## src/rtl/tile_render_sequencer.sv

```systemverilog
// Tile render sequencer: walks the 64 pixels of an 8x8 tile in raster order, one
// handshaked request per pixel. Optional checksum register: TILE_SEQ_CHECKSUM_EN.
module tile_render_sequencer #(
   parameter logic [23:0] PIXEL_SEED     = 24'hA5C35A,
   parameter int          TIMEOUT_CYCLES = 15
) (
   input  logic        clk,
   input  logic        rst_n,
   input  logic        start,
   input  logic [1:0]  cmd_mode,
   input  logic        cmd_texture,
   output logic [7:0]  pixel_r,
   output logic [7:0]  pixel_g,
   output logic [7:0]  pixel_b,
   output logic [5:0]  coord_x,
   output logic [5:0]  coord_y,
   output logic [1:0]  render_mode,
   output logic        pixel_write,
   output logic        texture_read,
   input  logic [7:0]  in_r,
   input  logic [7:0]  in_g,
   input  logic [7:0]  in_b,
   input  logic        render_ready,
   output logic        busy,
   output logic        done,
   output logic        timeout_err,
   output logic [6:0]  pix_count,
   output logic [15:0] checksum
);
   typedef enum logic [1:0] {IDLE, ISSUE, WAIT_LOW, DONE} state_t;

   localparam int TW = $clog2(TIMEOUT_CYCLES + 2);

   state_t        state, state_nxt;
   logic [5:0]    idx;
   logic [5:0]    idx_nxt;
   logic [TW-1:0] wait_cnt;
   logic          tex_q;
   logic          go, accept, advance, expire;

   assign idx_nxt = idx + 6'd1;

   always_ff @(posedge clk) begin
      if (!rst_n) state <= IDLE;
      else        state <= state_nxt;
   end

   always_comb begin
      state_nxt = state;
      go        = 1'b0;
      accept    = 1'b0;
      advance   = 1'b0;
      expire    = 1'b0;
      case (state)
         IDLE, DONE: begin
            if (start) begin
               go        = 1'b1;
               state_nxt = ISSUE;
            end
         end
         ISSUE: begin
            if (render_ready) begin
               accept    = 1'b1;
               state_nxt = WAIT_LOW;
            end else if (wait_cnt == TW'(TIMEOUT_CYCLES)) begin
               // this cycle pushes the idle count past the limit
               expire    = 1'b1;
               state_nxt = DONE;
            end
         end
         WAIT_LOW: begin
            if (!render_ready) begin
               if (pix_count < 7'd64) begin
                  advance   = 1'b1;
                  state_nxt = ISSUE;
               end else begin
                  state_nxt = DONE;
               end
            end
         end
         default: state_nxt = IDLE;
      endcase
   end

   always_ff @(posedge clk) begin
      if (!rst_n) begin
         idx                         <= '0;
         wait_cnt                    <= '0;
         tex_q                       <= 1'b0;
         render_mode                 <= '0;
         {pixel_r, pixel_g, pixel_b} <= '0;
         coord_x                     <= '0;
         coord_y                     <= '0;
         pix_count                   <= '0;
         timeout_err                 <= 1'b0;
      end else begin
         if (go) begin
            idx                         <= '0;
            wait_cnt                    <= '0;
            tex_q                       <= cmd_texture;
            render_mode                 <= cmd_mode;
            {pixel_r, pixel_g, pixel_b} <= PIXEL_SEED;
            coord_x                     <= '0;
            coord_y                     <= '0;
            pix_count                   <= '0;
            timeout_err                 <= 1'b0;
         end
         if (accept && pix_count < 7'd64)
            pix_count <= pix_count + 7'd1;
         if (state == ISSUE && !render_ready && !expire)
            wait_cnt <= wait_cnt + TW'(1);
         if (expire)
            timeout_err <= 1'b1;
         // request fields are registered so they stay put for the whole handshake
         if (advance) begin
            idx                         <= idx_nxt;
            wait_cnt                    <= '0;
            {pixel_r, pixel_g, pixel_b} <= PIXEL_SEED ^ {18'b0, idx_nxt};
            coord_x                     <= {3'b0, idx_nxt[2:0]};
            coord_y                     <= {3'b0, idx_nxt[5:3]};
         end
      end
   end

   assign pixel_write  = (state == ISSUE) && !tex_q && !render_ready;
   assign texture_read = (state == ISSUE) &&  tex_q && !render_ready;
   assign busy         = (state == ISSUE) || (state == WAIT_LOW);
   assign done         = (state == DONE);

`ifdef TILE_SEQ_CHECKSUM_EN
   always_ff @(posedge clk) begin
      if (!rst_n)
         checksum <= '0;
      else if (go)
         checksum <= '0;
      else if (accept)
         checksum <= {checksum[14:0], checksum[15]} ^ {in_r ^ in_b, in_g};
   end
`else
   logic unused_rsp;
   assign unused_rsp = ^{in_r, in_g, in_b};
   assign checksum   = 16'h0000;
`endif

endmodule

```

## config.mk

```make
export PLATFORM = asap7
export DESIGN_NAME = tile_render_sequencer
export DESIGN_NICKNAME = d
export VERILOG_FILES = /design/src/rtl/tile_render_sequencer.sv
export SDC_FILE = /design/constraint.sdc
export NUM_CORES = 1
export LEC_CHECK = 0
export ABC_AREA = 1
export BUFFER_PORTS_ARGS = -buffer_cell BUFx2_ASAP7_75t_R
export CAP_MARGIN = 40
export CORE_MARGIN = 1
export CORE_UTILIZATION = 44
export CORNER = TC
export DETAILED_ROUTE_END_ITERATION = 10
export GPL_ROUTABILITY_DRIVEN = 0
export GPL_TIMING_DRIVEN = 0
export PLACE_DENSITY_LB_ADDON = 0.15
export SLEW_MARGIN = 20
export SYNTH_ARGS = -nofsm -noshare
export SYNTH_HDL_FRONTEND = slang
export SYNTH_SLANG_ARGS = --single-unit
```

## constraint.sdc

```tcl
# times in ps, capacitances in fF
create_clock -name clk -period 235 [get_ports clk]
set_clock_uncertainty 10 [all_clocks]
set_input_delay 35.25 -clock clk [delete_from_list [all_inputs] [get_ports clk]]
set_output_delay 35.25 -clock clk [all_outputs]
set_load 0.5 [all_outputs]
```

## asap7_excerpts/config.mk

```make
# From asap7/config.mk (excerpt)
# The design's config.mk overrides what is set with ?=.
export DONT_USE_CELLS          = *x1p*_ASAP7* *xp*_ASAP7*
export DONT_USE_CELLS          += SDF* ICG*
export IO_PLACER_H             ?= M4
export IO_PLACER_V             ?= M5
export MIN_ROUTING_LAYER       ?= M2
export MIN_CLK_ROUTING_LAYER   ?= M4
export MAX_ROUTING_LAYER       ?= M7
```

## asap7_excerpts/tech.lef

```lef
# From asap7/lef/asap7_tech_1x_201209.lef (excerpt)
LAYER M2
  TYPE ROUTING ;
  DIRECTION HORIZONTAL ;
  WIDTH 0.018 ;
  PITCH 0.045 0.036 ;
END M2
LAYER M3
  TYPE ROUTING ;
  DIRECTION VERTICAL ;
  PITCH 0.036 ;
  WIDTH 0.018 ;
END M3
LAYER M4
  TYPE ROUTING ;
  DIRECTION HORIZONTAL ;
  PITCH 0.048 ;
  WIDTH 0.024 ;
END M4
LAYER M5
  TYPE ROUTING ;
  DIRECTION VERTICAL ;
  PITCH 0.048 ;
  WIDTH 0.024 ;
END M5
LAYER M6
  TYPE ROUTING ;
  DIRECTION HORIZONTAL ;
  PITCH 0.064 ;
  WIDTH 0.032 ;
END M6
LAYER M7
  TYPE ROUTING ;
  DIRECTION VERTICAL ;
  PITCH 0.064 ;
  WIDTH 0.032 ;
  TYPE ROUTING ;
  DIRECTION VERTICAL ;
END M7
# From asap7/lef/asap7sc7p5t_28_R_1x_220121a.lef (excerpt)
SITE asap7sc7p5t
  CLASS CORE ;
  SIZE 0.054 BY 0.270 ;
END asap7sc7p5t
```

## asap7_excerpts/setRC.tcl

```tcl
# From asap7/setRC.tcl (excerpt)
# kohm/um and fF/um, for estimates until the routed wires are extracted.
set_layer_rc -layer M2 -resistance 4.62311E-02 -capacitance 1.84542E-01
set_layer_rc -layer M3 -resistance 3.63251E-02 -capacitance 1.53955E-01
set_layer_rc -layer M4 -resistance 2.03083E-02 -capacitance 1.89434E-01
set_layer_rc -layer M5 -resistance 1.93005E-02 -capacitance 1.71593E-01
set_layer_rc -layer M6 -resistance 1.18619E-02 -capacitance 1.76146E-01
set_layer_rc -layer M7 -resistance 1.25311E-02 -capacitance 1.47030E-01
set_wire_rc -signal -resistance 3.23151E-02 -capacitance 1.73323E-01
set_wire_rc -clock -resistance 5.13971E-02 -capacitance 1.44549E-01
```

## asap7_excerpts/cells.lib

```liberty
/* Excerpt of the cell library that the flow read, with its values unchanged. Cells: for some kinds
   of gate, the type with the most total area after synthesis of the first run. It also covers part
   of the worst setup path after layout of the first run. Some of that path's arcs have their delay
   table, with only the index points near the path's slews and loads. All files have the units and
   conditions of the first. Other cells, attributes and tables are omitted. */
/* asap7/lib/NLDM/asap7sc7p5t_AO_RVT_TT_nldm_211120.lib.gz */
library (asap7sc7p5t_AO_RVT_TT_nldm_211120) {
  delay_model : table_lookup;
  capacitive_load_unit (1,ff);
  leakage_power_unit : "1pW";
  time_unit : "1ps";
  voltage_unit : "1V";
  nom_temperature : 25;
  nom_voltage : 0.7;
  operating_conditions (PVT_0P7V_25C) {
    process : 1;
    temperature : 25;
    voltage : 0.7;
  }
  cell (AOI21x1_ASAP7_75t_R) {
    area : 0.11664;
    leakage_power () {
      value : 126.959;
    }
    pin (Y) {
      direction : output;
      function : "(!A1 * !B) + (!A2 * !B)";
      max_capacitance : 23.04;
    }
    pin (A1) {
      direction : input;
      capacitance : 1.11252;
    }
    pin (A2) {
      direction : input;
      capacitance : 0.963289;
    }
    pin (B) {
      direction : input;
      capacitance : 1.13437;
    }
  }
}
/* asap7/lib/NLDM/asap7sc7p5t_INVBUF_RVT_TT_nldm_220122.lib.gz */
library (asap7sc7p5t_INVBUF_RVT_TT_nldm_211120) {
  lu_table_template (delay_template_7x7_x1) {
    variable_1 : input_net_transition;
    variable_2 : total_output_net_capacitance;
  }
  cell (BUFx2_ASAP7_75t_R) {
    area : 0.0729;
    leakage_power () {
      value : 136.426;
    }
    pin (Y) {
      direction : output;
      function : "A";
      max_capacitance : 92.16;
    }
    pin (A) {
      direction : input;
      capacitance : 0.534279;
    }
  }
  cell (BUFx3_ASAP7_75t_R) {
    area : 0.08748;
    pin (Y) {
      direction : output;
      function : "A";
      max_capacitance : 92.16;
      timing () {
        related_pin : "A";
        timing_sense : positive_unate;
        timing_type : combinational;
        cell_fall (delay_template_7x7_x1) {
          index_1 ("5, 10, 20");
          index_2 ("1.44, 2.88");
          values ( \
            "16.6395, 18.8667", \
            "18.3329, 20.5664", \
            "22.0225, 24.2364" \
          );
        }
      }
    }
    pin (A) {
      direction : input;
      capacitance : 0.62959;
    }
  }
  cell (INVx2_ASAP7_75t_R) {
    area : 0.05832;
    pin (Y) {
      direction : output;
      function : "!A";
      max_capacitance : 92.16;
      timing () {
        related_pin : "A";
        timing_sense : negative_unate;
        timing_type : combinational;
        cell_rise (delay_template_7x7_x1) {
          index_1 ("10, 20, 40, 80");
          index_2 ("1.44, 2.88, 5.76");
          values ( \
            "8.27935, 11.1874, 16.9408", \
            "11.0707, 14.8192, 20.7805", \
            "14.8689, 20.0835, 27.8112", \
            "20.0249, 27.2426, 38.1003" \
          );
        }
      }
    }
    pin (A) {
      direction : input;
      capacitance : 1.19281;
    }
  }
  cell (INVx5_ASAP7_75t_R) {
    area : 0.10206;
    pin (Y) {
      direction : output;
      function : "!A";
      max_capacitance : 184.32;
      timing () {
        related_pin : "A";
        timing_sense : negative_unate;
        timing_type : combinational;
        cell_rise (delay_template_7x7_x1) {
          index_1 ("10, 20");
          index_2 ("2.88, 5.76");
          values ( \
            "7.86283, 10.3003", \
            "10.396, 13.6322" \
          );
        }
      }
    }
    pin (A) {
      direction : input;
      capacitance : 2.90749;
    }
  }
}
/* asap7/lib/NLDM/asap7sc7p5t_OA_RVT_TT_nldm_211120.lib.gz */
library (asap7sc7p5t_OA_RVT_TT_nldm_211120) {
  cell (OAI21x1_ASAP7_75t_R) {
    area : 0.11664;
    leakage_power () {
      value : 140.085;
    }
    pin (Y) {
      direction : output;
      function : "(!A1 * !A2) + (!B)";
      max_capacitance : 46.08;
    }
    pin (A1) {
      direction : input;
      capacitance : 1.1124;
    }
    pin (A2) {
      direction : input;
      capacitance : 0.952497;
    }
    pin (B) {
      direction : input;
      capacitance : 1.25069;
    }
  }
}
/* asap7/lib/NLDM/asap7sc7p5t_SEQ_RVT_TT_nldm_220123.lib */
library (asap7sc7p5t_SEQ_RVT_TT_nldm_220123) {
  lu_table_template (delay_template_7x7) {
    variable_1 : input_net_transition;
    variable_2 : total_output_net_capacitance;
  }
  cell (DFFHQNx1_ASAP7_75t_R) {
    area : 0.2916;
    leakage_power () {
      value : 229.737;
    }
    pin (QN) {
      direction : output;
      function : "IQN";
      max_capacitance : 46.08;
      timing () {
        related_pin : "CLK";
        timing_sense : non_unate;
        timing_type : rising_edge;
        cell_fall (delay_template_7x7) {
          index_1 ("40, 80");
          index_2 ("0.72, 1.44");
          values ( \
            "56.0443, 61.2689", \
            "63.7522, 69.0054" \
          );
        }
      }
    }
    pin (CLK) {
      direction : input;
      capacitance : 0.474736;
    }
    pin (D) {
      direction : input;
      capacitance : 0.558822;
    }
    ff (IQN,IQNN) {
      clocked_on : "CLK";
      next_state : "!D";
    }
  }
}
/* asap7/lib/NLDM/asap7sc7p5t_SIMPLE_RVT_TT_nldm_211120.lib.gz */
library (asap7sc7p5t_SIMPLE_RVT_TT_nldm_211120) {
  lu_table_template (delay_template_7x7_x1) {
    variable_1 : input_net_transition;
    variable_2 : total_output_net_capacitance;
  }
  cell (NAND3x1_ASAP7_75t_R) {
    area : 0.16038;
    leakage_power () {
      value : 116.986;
    }
    pin (Y) {
      direction : output;
      function : "(!A) + (!B) + (!C)";
      max_capacitance : 46.08;
    }
    pin (A) {
      direction : input;
      capacitance : 1.29358;
    }
    pin (B) {
      direction : input;
      capacitance : 1.26033;
    }
    pin (C) {
      direction : input;
      capacitance : 1.208;
    }
  }
  cell (NOR3x2_ASAP7_75t_R) {
    area : 0.2916;
    pin (Y) {
      direction : output;
      function : "(!A * !B * !C)";
      max_capacitance : 92.16;
      timing () {
        related_pin : "A";
        timing_sense : negative_unate;
        timing_type : combinational;
        cell_fall (delay_template_7x7_x1) {
          index_1 ("5, 10, 20");
          index_2 ("2.88, 5.76");
          values ( \
            "11.4128, 16.3518", \
            "13.0369, 18.1001", \
            "16.4312, 21.3697" \
          );
        }
      }
    }
    pin (A) {
      direction : input;
      capacitance : 2.66285;
    }
    pin (B) {
      direction : input;
      capacitance : 2.60414;
    }
    pin (C) {
      direction : input;
      capacitance : 2.40228;
    }
  }
}
```

* Cells and area after synthesis of the first run, for the excerpt's cell types
** Cells by type
- DFFHQNx1 :: count 28, total area 8.165 um2
- BUFx2 :: count 46, total area 3.353 um2
- AOI21x1 :: count 23, total area 2.683 um2
- NAND3x1 :: count 13, total area 2.085 um2
- OAI21x1 :: count 13, total area 1.516 um2
- INVx2 :: count 3, total area 0.175 um2
- INVx5 :: count 1, total area 0.102 um2
- types not in the excerpt (16) :: count 110, total area 9.069 um2
- all cells :: count 237, total area 27.148 um2

* Slew, load and delay along the final worst setup path of the first run
With extracted wires. A load is pins plus wire; the timer also models wire resistance, so a delay can differ from the table's value at that load.
** Launch
- Path type :: register to output
- Launch clock arrival :: 51.4 ps
** Arc by arc
- DFFHQNx1 :: arc CLK->QN, edges rise->fall, wire delay to the input 0.0 ps, input slew 47.1 ps, load capacitance 1.25 fF, arc delay 61.2 ps, arrival at the output 112.6 ps
- BUFx6f :: arc A->Y, edges fall->fall, wire delay to the input 0.1 ps, input slew 23.2 ps, load capacitance 6.32 fF, arc delay 24.6 ps, arrival at the output 137.3 ps
- INVx5 :: arc A->Y, edges fall->rise, wire delay to the input 0.8 ps, input slew 12.8 ps, load capacitance 3.78 fF, arc delay 9.3 ps, arrival at the output 147.3 ps
- NOR3x2 :: arc A->Y, edges rise->fall, wire delay to the input 0.4 ps, input slew 10.7 ps, load capacitance 3.01 fF, arc delay 13.3 ps, arrival at the output 161.0 ps
- INVx2 :: arc A->Y, edges fall->rise, wire delay to the input 0.5 ps, input slew 25.0 ps, load capacitance 1.99 fF, arc delay 13.5 ps, arrival at the output 175.0 ps
- NOR2x1 :: arc B->Y, edges rise->fall, wire delay to the input 0.3 ps, input slew 15.5 ps, load capacitance 0.72 fF, arc delay 10.5 ps, arrival at the output 185.7 ps
- BUFx3 :: arc A->Y, edges fall->fall, wire delay to the input 0.1 ps, input slew 16.8 ps, load capacitance 0.76 fF, arc delay 19.8 ps, arrival at the output 205.6 ps
** End of the path
- Arrival :: 205.7 ps
- Data required time :: 189.8 ps
- Setup slack :: -15.9 ps

==> reports/qor.yml, run 1 <==
maxSlewViolCount: 0
syn_to_final_growth_pct: 41.7
grt_max_degree: 16
pwr-share-clk_pct: 11.7
arrival_ps: 206
dp.cells: 363
fin_setup_tns_ps: -275
syn_inst: 237
synth-seq-area-share_pct: 30.1
nets: 376
fin_area_um2: 38.5
drive_gt1_share_pct: 48.3
vias: 2034
swShare_pct: 37.3
path_class: "flip-flop to primary output"
critical-path-top-delay-family: "buffers and inverters"
drt_iter0_markers: 22
finalSetupViolCount: 30
clkTransAtPathRegs_ps: 47
ys_types: 23
clockBufferDepth: 2
root_buffer: "BUFx2"
num_rows: 28
layout_min_cycle_time_ps: 251
wire_per_inst_um: 1.32
cp_max_fo: 5
start_kind: "flip-flop"
overflow: 0
seqPwrFrac_pct: 32.6
wl_um: 526
grt_pass1_vias: 1977
required_ps: 190
p_comb_share_pct: 55.7
critPathSlowestCell: "DFFHQNx1"
p_leak_uw: 0.0378
track_usage_pct: 6.69
finalHoldViolCount: 0
ys_ff_latch: 28
power.density_mw_per_mm2: 14300
place_area_um2: 33.1
critPathBufInv: 4
rsz0062_at_grt: "true"
die_w_um: 9.85
cts_sinks: 28
fp.dieH_um: 9.85
initial_core_util_pct: 46.2
syn_avg_cell_area_um2: 0.115
drc_errors: 0
synth_area_um2: 27.1
outcome: "finished with violations"
die_area_um2: 97.1
port-buffer-count: 40
whs_ps: 3.76
path_cells: "BUFx6f > INVx5 > NOR3x2 > INVx2 > NOR2x1 > BUFx3"
avgViaCountPerCell: 5.09
maxSlewHeadroom_pct: 79.2
dr.pass1.iters: 3
grt_pass1_wl_um: 850
layout_setup_ws_ps: -15.9
finalCritPeriodShare_pct: 107
cpPeakStageDelay_ps: 61
coreArea_um2: 58.8
cts_tree: "done"
timing.fmax_mhz: 3990
clk_latency_ps: 53
vdd_ir_drop_max_mv: 4.37
final_cell_mix: "BUFx2, TIELOx1, DFFHQNx1, INVx1, BUFx3"
numCtsBuffers: 3
hold_class: "input pin to flip-flop"
ant_nets: 0
internal-power_uw: 344
p_switching_uw: 205
end_kind: "primary output"
mostFrequentLayoutCell: "BUFx2"
power_uw: 549
htreeDepth: 1
maxCapViolCount: 0
boundaryPins: 97
n_antenna_cell: 0
violations: "setup timing"
dp_hpwl_um: 383
stdcell_count: 400
fill_cells: 386
worstMarginPinSlew_ps: 66.7
yosys_warnings: 1
[routing by layer]
layer	track usage [%]	part of all wire [%]	routed length (um)	up-vias
M1	-	-	-	872
M2	15.1	41	217	1028
M3	12.9	47	249	97
M4	2.29	7.0	37	37
M5	2.25	4.2	22	0
M6	0	0	0	0
M7	0	0	0	-
[kinds of logic (layout without fill, tap and decap cells)]
kind of cell	count (synthesis)	count (layout)	share of synthesized area [%]
flip-flops	28	28	30.1
XOR/XNOR	2	2	1.18
buffers and inverters	86	162	20.8
other	1	31	0.161
AND/OR/NAND/NOR	67	68	26.5
AO/OA/AOI/OAI	53	53	21.2
[worst register-to-register path, stage by stage (launching register included)]
cell      delay, ps
DFFHQNx1         62
BUFx6f           26
XOR2x2           42
NOR2x2           25
INVx5            22
BUFx12f          25
OAI21x1          13
AOI21x1          15
[cell usage after synthesis, drive strengths merged]
master  number  area share (%)
OR3          1            0.32
AND3         2            0.64
NAND2       23             7.4
OAI21       13             5.6
DFFHQN      28              30
NOR2        20             7.1
AND2         4             1.3
TIELO        1            0.16
AOI21       23             9.9
BUF         49              14
AO21        12             3.9
NAND3       13             7.7
INV         37             6.4
XOR2         2             1.2
OA21         5             1.9
NOR3         3             1.8
OR2          1            0.32
[power by group through the flow]
stage | clock network [uW] | registers, uW | logic, uW
CTS | 65.4 | 178 | 292
floorplan | 0 | 185 | 169
global route | 68.7 | 180 | 320
finish | 64.4 | 179 | 306
detailed placement | 0 | 186 | 214
global placement | 0 | 186 | 213
[timing repair]
item / in CTS / in global routing
setup buffers: 20 / 8
hold buffers: 3 / 0
hold endpoints to repair: 3 / 0
resized for setup: 25 / 13
pin swaps: 21 / 15
gates cloned: 2 / 0
setup endpoints to repair: 25 / 43
[worst paths after layout]
path / from / endpoint / slack, ps / cells after the start
max: state[1] / texture_read / -16 / 6
max reg2reg: state[0] / render_mode[1] / -15 / 7
min reg2reg: pixel_b[1] / pixel_b[1] / 42 / 1
min: cmd_texture / tex_q / 4 / 3
[state kept, by name, indices dropped and copies added, names as in the netlist]
register	cells
coord_x	1
coord_y	2
pix_count	7
pixel_b	6
pixel_r	1
render_mode	2
state	2
tex_q	1
timeout_err	1
wait_cnt	5
[through the flow]
stage	util, %	setup WS, ps
3_3_place_gp	56.3	-17.8
3_5_place_dp	56.3	-17.3
4_1_cts	63.4	-17.9
2_1_floorplan	-	0.184
6_report	65.4	-15.9
5_1_grt	65.4	-26.4
[layout make-up]
| class | instances | area (um2) | share of cell area (%) |
|---|---|---|---|
| Buffer | 49 | 3.91 | 10.2 |
| Multi-Input combinational cell | 123 | 14.8 | 38.4 |
| Tap cell | 56 | 1.63 | 4.25 |
| Clock buffer | 4 | 0.335 | 0.872 |
| Tie cell | 31 | 1.36 | 3.53 |
| Timing Repair Buffer | 72 | 6.39 | 16.6 |
| Sequential cell | 28 | 8.16 | 21.2 |
| Inverter | 37 | 1.91 | 4.97 |
No activity file was read; power rests on OpenSTA's default activity.
==> run 2: changes to the inputs <==
- CORE_UTILIZATION: 44 -> 49
- clock period: 235 -> 280 ps (I/O delays scaled with it)
==> reports/qor.yml, run 2 (same netlist as run 1, synthesis figures left out) <==
cts_sinks: 28
arrival_ps: 213
p_leak_uw: 0.0303
wl_um: 453
avgViaCountPerCell: 5.15
largest-register: "pix_count"
path_class: "flip-flop to primary output"
seqPwrFrac_pct: 39.2
port-buffer-count: 40
clkTransAtPathRegs_ps: 48
grt_pass1_wl_um: 754
numCtsBuffers: 3
path_cells: "BUFx6f > INVx2 > NOR3x1 > INVx2 > NOR2x1 > BUFx2"
grt_max_degree: 16
start_kind: "flip-flop"
critPathSlowestCell: "DFFHQNx1"
nets: 349
grt_pass1_vias: 1858
power.density_mw_per_mm2: 11300
timing.fmax_mhz: 3770
dp_hpwl_um: 373
htreeDepth: 1
final_cell_mix: "BUFx2, TIELOx1, INVx1, DFFHQNx1"
cpPeakStageDelay_ps: 61
clk_latency_ps: 53
layout_min_cycle_time_ps: 265
n_antenna_cell: 0
finalHoldViolCount: 0
initial_core_util_pct: 50.3
vdd_ir_drop_max_mv: 3.21
mostFrequentLayoutCell: "BUFx2"
p_comb_share_pct: 46.7
fill_cells: 334
drt_iter0_markers: 23
whs_ps: 9.76
syn_to_final_growth_pct: 24.5
vias: 1911
swShare_pct: 37.2
wire_per_inst_um: 1.22
overflow: 0
fin_setup_tns_ps: 0
worstMarginPinSlew_ps: 84.8
maxSlewViolCount: 0
hold_path_end: "render_mode[0]"
hp-start: "cmd_mode[0]"
pwr-share-clk_pct: 14.0
cp_common_cell: "INVx2"
boundaryPins: 97
coreArea_um2: 53.9
fp.dieH_um: 9.44
drc_errors: 0
r2r_end: "wait_cnt[1]"
num_rows: 27
maxCapViolCount: 0
outcome: "completed"
p_switching_uw: 142
die_w_um: 9.44
ant_nets: 0
cts_tree: "done"
root_buffer: "BUFx2"
required_ps: 228
die_area_um2: 89.2
internal-power_uw: 240
largest_register_ffs: 7
dr.pass1.iters: 3
maxSlewHeadroom_pct: 73.5
finalSetupViolCount: 0
clockBufferDepth: 2
hold_class: "input pin to flip-flop"
drive_gt1_share_pct: 38.2
regToRegStartpoint: "state[1]"
track_usage_pct: 6.37
reg2reg_slack_ps: 20
cp_max_fo: 6
ff2ff_path_depth: 8
end_kind: "primary output"
rsz0062_at_grt: "false"
min_path_cells: 4
finalCritPeriodShare_pct: 94.7
-- run 2: cell count changes in the layout (fill, tap and decap cells not counted), moves of 4 or more --
cell     before  now
NAND3x1       7   13
BUFx3        24    3
INVx1        26   30
NAND3x2       6    0
BUFx6f        7    2
NAND2x2       4    0
NAND2x1      19   23
-- run 2: area by class of cell --
class | instances | area [um2] | share of cell area [%]
multi-input combinational | 122 | 13.3 | 39.3
sequential | 28 | 8.16 | 24.2
buffer | 49 | 3.91 | 11.6
timing repair buffer | 46 | 3.40 | 10.1
inverter | 37 | 1.78 | 5.26
tap | 54 | 1.57 | 4.66
tie | 31 | 1.36 | 4.01
clock buffer | 4 | 0.335 | 0.992
-- run 2: per-layer routing --
layer	share of wire (%)	wire (um)	up-vias	GRT usage, %
M3	45	204	99	12.2
M5	6.4	29	0	2.95
M4	9.9	45	37	2.87
M2	38	173	951	13.2
M7	0	0	-	0
M1	-	-	824	-
M6	0	0	0	0
-- run 2: worst max-delay path by stage --
| stage | from | endpoint | slack (ps) | cells past startpoint |
|---|---|---|---|---|
| floorplan | state[0] | pixel_b[3] | 41 | 8 |
| global placement | pix_count[6] | pixel_b[3] | 24 | 7 |
| detailed placement | pix_count[6] | pixel_b[3] | 26 | 7 |
| CTS | state[1] | texture_read | 2 | 6 |
| global route | state[1] | texture_read | 6 | 6 |
| finish | state[1] | texture_read | 15 | 6 |
-- run 2: what timing repair did --
| action | 4_1_cts | 5_1_grt |
|---|---|---|
| pin swaps | 1 | 1 |
| endpoints found under the setup margin | 1 | 2 |
| hold buffers | 3 | 0 |
| gates resized for setup | 1 | 1 |
| setup buffers | 2 | 1 |
| hold endpoints to repair | 3 | 0 |
-- run 2: worst max-delay path: cells and delay by family, from the launching register on --
family                 cells  cell delay [ps]
and+or+nand+nor            2               29
buffers and inverters      4               70
DFF                        1               61
-- run 2: power groups by stage --
stage / clock network, uW / logic, uW / registers [uW]
after CTS: 55.2 / 179 / 150
after global routing: 57.5 / 189 / 151
after detailed placement: 0 / 175 / 156
after floorplan: 0 / 138 / 155
final: 53.7 / 179 / 150
after global placement: 0 / 175 / 156
-- run 2: metrics by stage --
| stage | util (%) | setup slack [ps] | instances | total power (uW) | cell area (um2) |
|---|---|---|---|---|---|
| floorplan | - | 40.7 | 267 | 293 | 28.5 |
| global placement | 61.1 | 24.5 | 361 | 330 | 33.0 |
| detailed placement | 61.1 | 25.9 | 361 | 331 | 33.0 |
| CTS | 62.5 | 2.12 | 370 | 384 | 33.7 |
| global route | 62.7 | 5.64 | 371 | 397 | 33.8 |
| finish | 62.7 | 14.9 | 371 | 382 | 33.8 |
